File: config.mk
export PLATFORM = ihp-sg13g2
export DESIGN_NAME = round_sequencer_flat
export DESIGN_NICKNAME = d
export VERILOG_FILES = /design/src/rtl/round_sequencer_pkg.sv /design/src/rtl/round_sequencer_if.sv /design/src/rtl/round_sequencer_frame_timer.sv /design/src/rtl/round_sequencer.sv /design/src/flat_wrapper.sv
export SDC_FILE = /design/constraint.sdc
export NUM_CORES = 1
export LEC_CHECK = 0
export BUFFER_PORTS_ARGS = -buffer_cell sg13g2_buf_2
export CORE_MARGIN = 22
export CORE_UTILIZATION = 50
export DETAILED_ROUTE_END_ITERATION = 10
export MAX_ROUTING_LAYER = Metal4
export PLACE_DENSITY = 0.69
export SYNTH_ARGS = -nofsm -noshare
export SYNTH_HDL_FRONTEND = slang
export SYNTH_SLANG_ARGS = --single-unit
File: constraint.sdc
create_clock -name i_clk -period 1.5 [get_ports i_clk]
set_input_delay 0.075 -clock i_clk [delete_from_list [all_inputs] [get_ports i_clk]]
set_output_delay 0.075 -clock i_clk [all_outputs]
set_load 0.005 [all_outputs]
File: src/rtl/round_sequencer_pkg.sv
// Shared types and default constants for the round sequencer.
package round_sequencer_pkg;

   localparam int unsigned DEF_INIT_LIVES   = 3;
   localparam int unsigned DEF_MAX_STAGE    = 8;
   localparam int unsigned DEF_PAUSE_FRAMES = 60;
   localparam int unsigned DEF_AUTO_FRAMES  = 180;

   localparam int unsigned LIFE_W  = 3;
   localparam int unsigned STAGE_W = 4;
   localparam int unsigned STATE_W = 3;
   localparam int unsigned CNT_W   = 8;

   typedef enum logic [STATE_W-1:0] {
      StIdle  = 3'd0,
      StLoad  = 3'd1,
      StServe = 3'd2,
      StPlay  = 3'd3,
      StLost  = 3'd4,
      StClear = 3'd5,
      StOver  = 3'd6
   } state_e;

   // Life decrement that sticks at zero.
   function automatic logic [LIFE_W-1:0] sat_dec(input logic [LIFE_W-1:0] v);
      return (v == '0) ? '0 : v - 1'b1;
   endfunction

endpackage

File: src/rtl/round_sequencer_if.sv
// Game-controller side bundle: event pulses in, sequencer status out.
interface round_sequencer_if;
   import round_sequencer_pkg::*;

   logic               i_frame_tick;
   logic               i_game_start;
   logic               i_life_loss;
   logic               i_stage_clear;
   logic               i_shoot;
   logic [LIFE_W-1:0]  o_life_count;
   logic [STAGE_W-1:0] o_stage;
   logic               o_brick_load;
   logic               o_ball_hold;
   logic               o_ball_launch;
   logic               o_game_over;
   logic               o_win;
   logic [STATE_W-1:0] o_state;

   modport master (
      output i_frame_tick, i_game_start, i_life_loss, i_stage_clear, i_shoot,
      input  o_life_count, o_stage, o_brick_load, o_ball_hold, o_ball_launch,
             o_game_over, o_win, o_state
   );

   modport slave (
      input  i_frame_tick, i_game_start, i_life_loss, i_stage_clear, i_shoot,
      output o_life_count, o_stage, o_brick_load, o_ball_hold, o_ball_launch,
             o_game_over, o_win, o_state
   );

endinterface

File: src/rtl/round_sequencer_frame_timer.sv
// Saturating frame-tick counter with a >= target done flag.
module round_sequencer_frame_timer
   import round_sequencer_pkg::*;
(
   input  logic             i_clk,
   input  logic             i_rst_n,
   input  logic             i_clear,
   input  logic             i_tick,
   input  logic [CNT_W-1:0] i_target,
   output logic             o_done
);

   logic [CNT_W-1:0] cnt_q;

   // Count ticks; clear wins over tick, and the count sticks at all-ones.
   always_ff @(posedge i_clk or negedge i_rst_n) begin
      if (!i_rst_n) begin
         cnt_q <= '0;
      end else if (i_clear) begin
         cnt_q <= '0;
      end else if (i_tick && (cnt_q != '1)) begin
         cnt_q <= cnt_q + 1'b1;
      end
   end

   assign o_done = (cnt_q >= i_target);

endmodule

File: src/rtl/round_sequencer.sv
// Game round sequencer: start, serve, play, life loss, stage clear, game over.
module round_sequencer
   import round_sequencer_pkg::*;
#(
   parameter int unsigned INIT_LIVES   = DEF_INIT_LIVES,
   parameter int unsigned MAX_STAGE    = DEF_MAX_STAGE,
   parameter int unsigned PAUSE_FRAMES = DEF_PAUSE_FRAMES,
   parameter int unsigned AUTO_FRAMES  = DEF_AUTO_FRAMES
) (
   input  logic               i_clk,
   input  logic               i_rst_n,
   round_sequencer_if.slave   bus
);

   state_e             state_q, state_d;
   logic [LIFE_W-1:0]  life_q, life_d;
   logic [STAGE_W-1:0] stage_q, stage_d;
   logic               over_q, over_d;
   logic               win_q, win_d;
   logic               brick_q, brick_d;
   logic               hold_q, hold_d;
   logic               launch_q, launch_d;

   logic               timer_clear;
   logic               timer_done;
   logic [CNT_W-1:0]   timer_target;

   // Restart the timer on every state change so SERVE/LOST/CLEAR start from zero.
   assign timer_clear  = (state_d != state_q);
   assign timer_target = (state_q == StServe) ? CNT_W'(AUTO_FRAMES) : CNT_W'(PAUSE_FRAMES);

   round_sequencer_frame_timer u_frame_timer (
      .i_clk    (i_clk),
      .i_rst_n  (i_rst_n),
      .i_clear  (timer_clear),
      .i_tick   (bus.i_frame_tick),
      .i_target (timer_target),
      .o_done   (timer_done)
   );

   // Next-state and next-output decode; outputs are registered below.
   always_comb begin
      state_d  = state_q;
      life_d   = life_q;
      stage_d  = stage_q;
      over_d   = over_q;
      win_d    = win_q;
      brick_d  = 1'b0;
      hold_d   = 1'b0;
      launch_d = 1'b0;
      case (state_q)
         StIdle, StOver: begin
            if (bus.i_game_start) begin
               state_d = StLoad;
               life_d  = LIFE_W'(INIT_LIVES);
               stage_d = STAGE_W'(1);
               over_d  = 1'b0;
               win_d   = 1'b0;
               brick_d = 1'b1;
            end
         end
         StLoad: begin
            state_d = StServe;
            hold_d  = 1'b1;
         end
         StServe: begin
            if (bus.i_shoot || timer_done) begin
               state_d  = StPlay;
               launch_d = 1'b1;
            end else begin
               hold_d = 1'b1;
            end
         end
         StPlay: begin
            // A clear in the same cycle as a loss takes priority and keeps the life.
            if (bus.i_stage_clear) begin
               state_d = StClear;
            end else if (bus.i_life_loss) begin
               state_d = StLost;
               life_d  = sat_dec(life_q);
            end
         end
         StLost: begin
            if (timer_done) begin
               if (life_q == '0) begin
                  state_d = StOver;
                  over_d  = 1'b1;
               end else begin
                  state_d = StServe;
                  hold_d  = 1'b1;
               end
            end
         end
         StClear: begin
            if (timer_done) begin
               if (stage_q == STAGE_W'(MAX_STAGE)) begin
                  state_d = StOver;
                  over_d  = 1'b1;
                  win_d   = 1'b1;
               end else begin
                  state_d = StLoad;
                  stage_d = stage_q + 1'b1;
                  brick_d = 1'b1;
               end
            end
         end
         default: begin
            state_d = StIdle;
         end
      endcase
   end

   // State and registered outputs.
   always_ff @(posedge i_clk or negedge i_rst_n) begin
      if (!i_rst_n) begin
         state_q  <= StIdle;
         life_q   <= '0;
         stage_q  <= '0;
         over_q   <= 1'b0;
         win_q    <= 1'b0;
         brick_q  <= 1'b0;
         hold_q   <= 1'b0;
         launch_q <= 1'b0;
      end else begin
         state_q  <= state_d;
         life_q   <= life_d;
         stage_q  <= stage_d;
         over_q   <= over_d;
         win_q    <= win_d;
         brick_q  <= brick_d;
         hold_q   <= hold_d;
         launch_q <= launch_d;
      end
   end

   assign bus.o_life_count  = life_q;
   assign bus.o_stage       = stage_q;
   assign bus.o_brick_load  = brick_q;
   assign bus.o_ball_hold   = hold_q;
   assign bus.o_ball_launch = launch_q;
   assign bus.o_game_over   = over_q;
   assign bus.o_win         = win_q;
   assign bus.o_state       = state_q;

endmodule

File: src/flat_wrapper.sv
// flat-port wrapper written by rule: the top's interface ports become plain ports
module round_sequencer_flat import round_sequencer_pkg::*;
#(
   parameter int unsigned INIT_LIVES   = DEF_INIT_LIVES,
   parameter int unsigned MAX_STAGE    = DEF_MAX_STAGE,
   parameter int unsigned PAUSE_FRAMES = DEF_PAUSE_FRAMES,
   parameter int unsigned AUTO_FRAMES  = DEF_AUTO_FRAMES
)
  (i_clk, i_rst_n, bus_i_frame_tick, bus_i_game_start, bus_i_life_loss, bus_i_stage_clear, bus_i_shoot, bus_o_life_count, bus_o_stage, bus_o_brick_load, bus_o_ball_hold, bus_o_ball_launch, bus_o_game_over, bus_o_win, bus_o_state);
  round_sequencer_if bus_i ();
  input  logic i_clk;
  input  logic i_rst_n;
  input wire logic [$bits(bus_i.i_frame_tick)-1:0] bus_i_frame_tick;
  input wire logic [$bits(bus_i.i_game_start)-1:0] bus_i_game_start;
  input wire logic [$bits(bus_i.i_life_loss)-1:0] bus_i_life_loss;
  input wire logic [$bits(bus_i.i_stage_clear)-1:0] bus_i_stage_clear;
  input wire logic [$bits(bus_i.i_shoot)-1:0] bus_i_shoot;
  output wire logic [$bits(bus_i.o_life_count)-1:0] bus_o_life_count;
  output wire logic [$bits(bus_i.o_stage)-1:0] bus_o_stage;
  output wire logic [$bits(bus_i.o_brick_load)-1:0] bus_o_brick_load;
  output wire logic [$bits(bus_i.o_ball_hold)-1:0] bus_o_ball_hold;
  output wire logic [$bits(bus_i.o_ball_launch)-1:0] bus_o_ball_launch;
  output wire logic [$bits(bus_i.o_game_over)-1:0] bus_o_game_over;
  output wire logic [$bits(bus_i.o_win)-1:0] bus_o_win;
  output wire logic [$bits(bus_i.o_state)-1:0] bus_o_state;
  assign bus_i.i_frame_tick = bus_i_frame_tick;
  assign bus_i.i_game_start = bus_i_game_start;
  assign bus_i.i_life_loss = bus_i_life_loss;
  assign bus_i.i_stage_clear = bus_i_stage_clear;
  assign bus_i.i_shoot = bus_i_shoot;
  assign bus_o_life_count = bus_i.o_life_count;
  assign bus_o_stage = bus_i.o_stage;
  assign bus_o_brick_load = bus_i.o_brick_load;
  assign bus_o_ball_hold = bus_i.o_ball_hold;
  assign bus_o_ball_launch = bus_i.o_ball_launch;
  assign bus_o_game_over = bus_i.o_game_over;
  assign bus_o_win = bus_i.o_win;
  assign bus_o_state = bus_i.o_state;
  round_sequencer #(.INIT_LIVES(INIT_LIVES), .MAX_STAGE(MAX_STAGE), .PAUSE_FRAMES(PAUSE_FRAMES), .AUTO_FRAMES(AUTO_FRAMES)) u_core (.i_clk(i_clk), .i_rst_n(i_rst_n), .bus(bus_i));
endmodule
==> results.toml, run 1 <==
[cts]
cts_max_level = 2
cts_buffers = 5
clockBufferDepth = 2
cts.clk_slew.worst_paths_ps = 40
hold_buffers = 0
clockRootBuffer = "buf_4"
cts_setup_buffers = 0
clock_latency_ps = 190
cts_tree = "built"
cts.repair.resized = 0
clock_sinks = 23

[sta]
drv_fanout = 0
fin_crit_ps = 1340
finalHoldViolCount = 0
setup_viol = 0
worst_slew_pin_slew_ps = 301
fmax_mhz = 745
slew-limit-headroom_pct = 88.0
slew_viol_final = 0
period_share_pct = 89.5
clock_skew_ps = 8.16
rsz0062_at_grt = "no"
final.setup.tns_ps = 0

[floorplanning]
taps = 0
num_rows = 18
initial_utilization_pct = 52.6
die_height_um = 115
die_w_um = 115
die-area_um2 = 13200
core-area_um2 = 4800
io-pin-count = 22

[layout]
fillers = 273
drive_above_1_share_pct = 14.6
layout-area-overhead-vs-synth_pct = 11.0
final_common_cell = "nor2_1"
final_cell_mix = "26 x nor2_1, 23 x dfrbpq_1, 22 x buf_2"
final_net_count = 207
register_area_um2 = 1130
finish.utilization_pct = 58.4
multi_input_comb_area_um2 = 1260
antenna_cells = 0

[hold_path]
min_path_type = "input port to async pin"

[route]
drtAntennaViolNets = 0
remaining_drc_errors = 0
drt_wl_total_um = 4550
first_iter_violations = 78
routed_via_density = 6.13
vias = 1220
wl_per_cell_um = 22.9
firstDrtPassIters = 4

[synth]
ys_ff_latch = 23
netlist_area_um2 = 2530
synthDistinctLibCells = 26
yosys_warnings = 1
synth_top_area_share_pct = 44.6
synthTopCellsByArea = "dfrbpq_1 45%, nor2_1 7.5%, and4_1 6.3%"
synth-main-ff-cell = "dfrbpq_1"
synth_area_leader_cell = "dfrbpq_1"
syn_avg_cell_area_um2 = 15.1
netlist_instances = 167
yosysSeqAreaShare_pct = 44.6
synthesis.nets = 174

[flow_run]
maxCapViolCount = 0

[power]
clock_power_share_pct = 14.4
fin_total_pwr_w = 0.00179
swShare_pct = 27.1
seqPwrFrac_pct = 57.8
comb_power_share_pct = 27.7
internal_power_w = 0.00130
powerDensity_nw_per_um2 = 638
peakVddDrop_mv = 6.92
p_leak_nw = 135
p_sw_w = 0.000484

[global_routing]
grt_pass1_wl_um = 7260
overflow = 0
grt_max_degree = 9
grt_pass1_vias = 1253
antenna_found_initial = 0
grtUsageTotal_pct = 7.04

[critical_path]
critPathLaunchType = "flip-flop"
critPathKind = "flip-flop to flip-flop"
cp_max_fo = 8
cp.arrival_ps = 1420
cp-end-kind = "flip-flop"
cp.required_ps = 1580

[place]
gp_congestion = 0.612
io_buffers = 21
dp_hpwl_um = 3600

[status]
status = "finished, final reports clean"
==> power groups by stage <==
stage	combinational, W	clock, W	sequential, W
2_1_floorplan	0.000380	0	0.00102
3_3_place_gp	0.000489	0	0.00104
3_5_place_dp	0.000497	0	0.00104
4_1_cts	0.000499	0.000263	0.00103
5_1_grt	0.000557	0.000284	0.00104
6_report	0.000496	0.000258	0.00103
==> cell families (layout without fill, tap and decap cells) <==
kind of cell / count (synthesis) / in the layout / synth area share [%]
compound gates: 38 / 38 / 15.1
buf+inv: 18 / 50 / 5.74
flops: 23 / 23 / 44.6
mux: 5 / 5 / 3.59
simple gates: 83 / 83 / 31.0
==> sequential cells by signal (all words and copies together) (netlist names), 3 cells and up <==
register / count
u_core.u_frame_timer.cnt_q: 8
u_core.bus.o_state: 3
u_core.bus.o_stage: 4
u_core.bus.o_life_count: 3
==> layer usage <==
metal	global-route usage, %	up-vias	wire length (µm)	share of wire [%]
Metal5	-	-	0	0
Metal2	12.7	534	2460	54
Metal3	8.08	9	2060	45
Metal1	-	677	-	-
Metal4	0	0	33	0.72
==> path summary, 6_finish.rpt <==
kind / cells after the start / slack (ps) / startpoint / endpoint
worst max-delay path: 6 / 160 / u_core.u_frame_timer.cnt_q[5] / u_core.u_frame_timer.cnt_q[7]
worst min-delay path: 1 / 70 / i_rst_n / u_core.bus.o_stage[2]
worst max register to register: 6 / 160 / u_core.u_frame_timer.cnt_q[5] / u_core.u_frame_timer.cnt_q[7]
worst min register to register: 2 / 290 / u_core.bus.o_game_over / u_core.bus.o_game_over
max in group asynchronous: 2 / 1130 / i_rst_n / u_core.bus.o_ball_launch
min in group i_clk: 3 / 120 / bus_i_shoot / u_core.bus.o_ball_hold
==> critical path, cell delays in order (launching register included) <==
cell	delay, ps
dfrbpq_1	230
and2_2	150
a21oi_1	60
a221oi_1	280
buf_2	190
o21ai_1	170
and4_1	140
==> cell type report <==
class | count | share of cell area [%]
clock buffer | 5 | 2.59
timing repair buffer | 36 | 10.7
clock inverter | 1 | 0.194
multi-input combinational | 126 | 44.8
sequential | 23 | 40.2
inverter | 8 | 1.55
==> synth_stat cells, types with 5 or more instances <==
cell type and instances:
o21ai_1 12, and2_1 5, mux2_1 5, nor2b_1 6, dfrbpq_1 23, and4_1 11
nor2_1 26, inv_1 8, buf_1 5, a21oi_1 17, nand3_1 6, nand2_1 9
==> through the flow <==
stage,hold WS [ps],instances,setup WS (ps),instance area [µm²]
global placement,267,193,225,2730
global route,60.4,199,33.5,2810
CTS,66.1,199,148,2810
detailed placement,269,193,154,2730
floorplan,172,167,315,2530
finish,72.5,199,157,2810
No activity file was read; power rests on OpenSTA's default activity.
==> run 2: changes to the inputs <==
CTS_CLUSTER_SIZE = 6   (was default)
GPL_TIMING_DRIVEN = 0   (was default)
clock period = 1.7 ns   (was 1.5 ns; I/O delays follow)
==> run 2 against run 1 <==
- final cell count increased by 3.5%
- first-iteration DRC count decreased by 14%
- setup slack got worse by 4.1 ps
- highest routed layer unchanged
- fmax decreased by 13%
- clock power decreased by 11%
==> results.toml, run 2 (synthesis gave the netlist of run 1 again) <==
[global_routing]
grt_pass1_vias = 1338
grt_max_degree = 9
overflow = 0
grt_pass1_wl_um = 7700
grtUsageTotal_pct = 7.52
antenna_found_initial = 0

[sta]
period_share_pct = 91.0
fin_crit_ps = 1550
finalHoldViolCount = 0
drv_fanout = 0
worst_slew_pin_slew_ps = 380
final.setup.tns_ps = 0
slew-limit-headroom_pct = 84.8
final.setup.worst_slack_ps = 153
clock_skew_ps = 6.17
fmax_mhz = 646
slew_viol_final = 0
fin_hold_ws_ps = 134
setup_viol = 0
rsz0062_at_grt = "no"

[critical_path]
cp_slowest_cell = "dfrbpq_1"
path_cells = "buf_8 > buf_1 > nand2b_2 > and4_1 > buf_2 > a221oi_1 > or2_1 > buf_1 > and4_1"
cp-end-kind = "flip-flop"
cp.required_ps = 1770
critPathLaunchType = "flip-flop"
cpPeakStageDelay_ps = 200
cp_max_fo = 8
critPathKind = "flip-flop to flip-flop"
cp.arrival_ps = 1620

[layout]
finish.utilization_pct = 60.1
final_cell_mix = "26 x nor2_1, 25 x buf_2, 23 x dfrbpq_1"
postLayoutCellArea_um2 = 2880
multi_input_comb_area_um2 = 1260
register_area_um2 = 1130
layout-area-overhead-vs-synth_pct = 14.1
final_common_cell = "nor2_1"
top_register = "u_core.u_frame_timer.cnt_q"
largest_register_ffs = 8
drive_above_1_share_pct = 16.5
final_net_count = 214
antenna_cells = 0
fillers = 260

[cts]
clock_latency_ps = 200
cts.clk_slew.worst_paths_ps = 50
hold_buffers = 0
clock_sinks = 23
clockBufferDepth = 2
cts_max_level = 2
cts_buffers = 5
cts.repair.resized = 0
clockRootBuffer = "buf_4"
cts_tree = "built"

[place]
pre_cts_ws_ps = 47.9
place_area_um2 = 2790
io_buffers = 21
dp_hpwl_um = 3580
gp_congestion = 0.605

[route]
drtAntennaViolNets = 0
routed_via_density = 6.34
wl_per_cell_um = 23.2
firstDrtPassIters = 4
remaining_drc_errors = 0
drt_wl_total_um = 4770
vias = 1307
first_iter_violations = 67

[flow_run]
maxCapViolCount = 0

[power]
powerDensity_nw_per_um2 = 565
p_leak_nw = 133
peakVddDrop_mv = 8.65

[floorplanning]
die-area_um2 = 13200
taps = 0
core-area_um2 = 4800
num_rows = 18
die_height_um = 115
io-pin-count = 22
initial_utilization_pct = 52.6
die_w_um = 115

[hold_path]
min_path_type = "input port to flip-flop"

[status]
status = "finished, final reports clean"
==> run 2: cell types whose count changed in the layout (fill, tap and decap cells not counted) <==
cell,previous run,this run
buf_4,5,6
buf_8,0,1
buf_2,22,25
buf_1,14,16
==> run 2: what timing repair did <==
item / in CTS / in global routing
setup buffers: 0 / 2
endpoints found under the setup margin: 0 / 15
hold endpoints to repair: 0 / 0
==> run 2: metrics by stage <==
| step | cells | total power (W) |
|---|---|---|
| 6_report | 206 | 0.00163 |
| 3_5_place_dp | 198 | 0.00141 |
| 5_1_grt | 206 | 0.00172 |
| 2_1_floorplan | 167 | 0.00124 |
| 3_3_place_gp | 188 | 0.00138 |
| 4_1_cts | 204 | 0.00164 |
==> run 2: critical path: cells and delay by family (launching register included) <==
kind            cells  cell delay (ps)
simple gates        4              600
buf+inv             4              470
flops               1              200
compound gates      1              150
==> run 2: worst paths after layout <==
kind	startpoint	to	slack, ps	cells after the start
max in group asynchronous	i_rst_n	u_core.u_frame_timer.cnt_q[0]	1210	3
min in group asynchronous	i_rst_n	u_core.bus.o_stage[3]	190	2
worst min register to register	u_core.bus.o_game_over	u_core.bus.o_game_over	290	2
worst max-delay path	u_core.bus.o_state[2]	u_core.u_frame_timer.cnt_q[0]	150	9
worst max register to register	u_core.bus.o_state[2]	u_core.u_frame_timer.cnt_q[0]	150	9
worst min-delay path	bus_i_shoot	u_core.bus.o_ball_hold	130	3
==> run 2: area by class of cell <==
cell class | count | area share [%]
Buffer | 10 | 3.52
Clock buffer | 5 | 2.52
Inverter | 8 | 1.51
Timing Repair Buffer | 33 | 9.69
Sequential cell | 23 | 39.1
Clock inverter | 1 | 0.189
Multi-Input combinational cell | 126 | 43.5
==> run 2: where the power goes <==
group	total, W	internal (W)	switching (W)
logic	0.000503	0.000217	0.000286
clock network	0.000229	0.000110	0.000118
registers	0.000897	0.000858	0.0000393
total	0.00163	0.00119	0.000443
==> run 2: layer usage <==
| metal | routed length, µm | GRT usage, % | share of wire, % | vias up |
|---|---|---|---|---|
| Metal4 | 154 | 0.188 | 3.2 | 0 |
| Metal5 | 0 | - | 0 | - |
| Metal3 | 2160 | 8.73 | 45 | 28 |
| Metal1 | - | - | - | 683 |
| Metal2 | 2460 | 13.2 | 52 | 596 |
==> run 3: changes to the inputs <==
BUFFER_PORTS_ARGS = default   (was -buffer_cell sg13g2_buf_2)
DONT_BUFFER_PORTS = 1   (was default)
PLACE_DENSITY = 0.64   (was 0.69)
==> run 3 against run 2 <==
- non-clock buffer count is 21 lower
- combinational power decreased by 11%
- clock skew hardly changed
- setup slack got worse by 46 ps
- count of clock-buffer cells in the layout unchanged
- register-to-register slack got worse by 50 ps
- critical endpoint is now u_core.u_frame_timer.cnt_q[6]
- largest cell class unchanged
==> results.toml, run 3 (synthesis gave the netlist of run 1 again) <==
[power]
p_leak_nw = 140
powerDensity_nw_per_um2 = 590
peakVddDrop_mv = 5.30

[critical_path]
cp-end-kind = "flip-flop"
cp.required_ps = 1770
r2r-start = "u_core.bus.o_state[1]"
r2r_end = "u_core.u_frame_timer.cnt_q[6]"
cp_max_fo = 8
r2r_slack_ps = 110
critPathLaunchType = "flip-flop"
worstRegToRegCells = 8
cp.arrival_ps = 1670
critPathKind = "flip-flop to flip-flop"

[sta]
clock_skew_ps = 6.17
fmax_mhz = 628
slew-limit-headroom_pct = 84.6
worst_slew_pin_slew_ps = 386
slew_viol_final = 0
fin_hold_ws_ps = 39.7
period_share_pct = 93.7
rsz0062_at_grt = "no"
setup_viol = 0
fin_crit_ps = 1590
final.setup.worst_slack_ps = 107
drv_fanout = 0
finalHoldViolCount = 0

[floorplanning]
core-area_um2 = 4800
num_rows = 18
io-pin-count = 22
die_w_um = 115
taps = 0
die-area_um2 = 13200
die_height_um = 115
initial_utilization_pct = 52.6

[place]
dp_hpwl_um = 3400
place_area_um2 = 2570
numPlacedInstances = 173
pre_cts_ws_ps = -14.1
gp_congestion = 0.609
io_buffers = 0

[route]
drt_wl_total_um = 4780
first_iter_violations = 56
firstDrtPassIters = 4
wl_per_cell_um = 25.8
routed_via_density = 6.54
vias = 1209
remaining_drc_errors = 0
drtAntennaViolNets = 0

[hold_path]
min_path_type = "input port to flip-flop"
hold_path_end = "u_core.bus.o_ball_hold"
hp-start = "bus_i_shoot"
hold_depth = 2

[layout]
antenna_cells = 0
layout-area-overhead-vs-synth_pct = 7.04
top_register = "u_core.u_frame_timer.cnt_q"
drive_above_1_share_pct = 7.57
postLayoutCellArea_um2 = 2710
fillers = 282
final_cell_mix = "26 x nor2_1, 23 x dfrbpq_1, 17 x a21oi_1"
register_area_um2 = 1130
final_common_cell = "nor2_1"
final_cells = 185
final_net_count = 193
multi_input_comb_area_um2 = 1260
largest_register_ffs = 8

[global_routing]
grt_max_degree = 24
grtUsageTotal_pct = 7.23
grt_pass1_wl_um = 7270
antenna_found_initial = 0
overflow = 0
grt_pass1_vias = 1193

[cts]
cts_tree = "built"
clockRootBuffer = "buf_4"
cts.clk_slew.worst_paths_ps = 50
clock_sinks = 23
cts_buffers = 5
clock_latency_ps = 200
clockBufferDepth = 2
cts_max_level = 2

[flow_run]
maxCapViolCount = 0

[status]
status = "finished, final reports clean"
[run 3: critical path, cell delays in order (launching register included)]
cell and delay (ps):
dfrbpq_1 220, buf_4 110, buf_1 150, nand2b_2 160, nor2_1 90, a221oi_1 120
buf_2 130, a22oi_1 270, and4_1 230
[run 3: stage by stage]
step / setup TNS, ps / util [%] / power (W)
floorplan: 0 / - / 0.00124
global placement: 0 / 52.6 / 0.00134
detailed placement: -14.1 / 53.6 / 0.00136
CTS: 0 / 55.7 / 0.00160
global route: 0 / 56.3 / 0.00168
finish: 0 / 56.3 / 0.00160
[run 3: worst max path at each step]
stage / from / endpoint / cells past startpoint
after floorplan: u_core.bus.o_state[2] / u_core.bus.o_stage[1] / 7
after global placement: u_core.bus.o_state[2] / u_core.u_frame_timer.cnt_q[7] / 6
after detailed placement: u_core.bus.o_state[2] / u_core.bus.o_stage[1] / 9
after CTS: u_core.bus.o_state[2] / u_core.bus.o_stage[1] / 9
after global routing: u_core.bus.o_state[1] / u_core.u_frame_timer.cnt_q[1] / 9
final: u_core.bus.o_state[1] / u_core.u_frame_timer.cnt_q[6] / 8
[run 3: power breakdown]
group,total [W],internal [W],switching [W]
Clock,0.000235,0.000110,0.000125
Sequential,0.000911,0.000858,0.0000531
Combinational,0.000450,0.000182,0.000268
[run 3: final cells by class]
type                    count  area share [%]
plain buffers              10            3.76
inverters                   8            1.61
repair buffers             12            3.69
multi-input cells         126            46.4
clock buffers               5            2.68
clock inverters             1           0.201
flip-flops and latches     23            41.6
[run 3: routing by layer]
metal / vias up / GRT usage, % / wire length, µm
Metal4: 0 / 0 / 79
Metal5: - / - / 0
Metal2: 547 / 13.3 / 2600
Metal3: 18 / 8.06 / 2090
Metal1: 644 / - / -
[run 3: what timing repair did]
item | in CTS | in global routing
endpoints found under the hold margin | 23 | 0
gates resized for setup | 0 | 1
pin swaps | 1 | 0
cloned | 0 | 0
setup buffers | 1 | 0
hold buffers | 1 | 0
setup endpoints to repair | 1 | 1
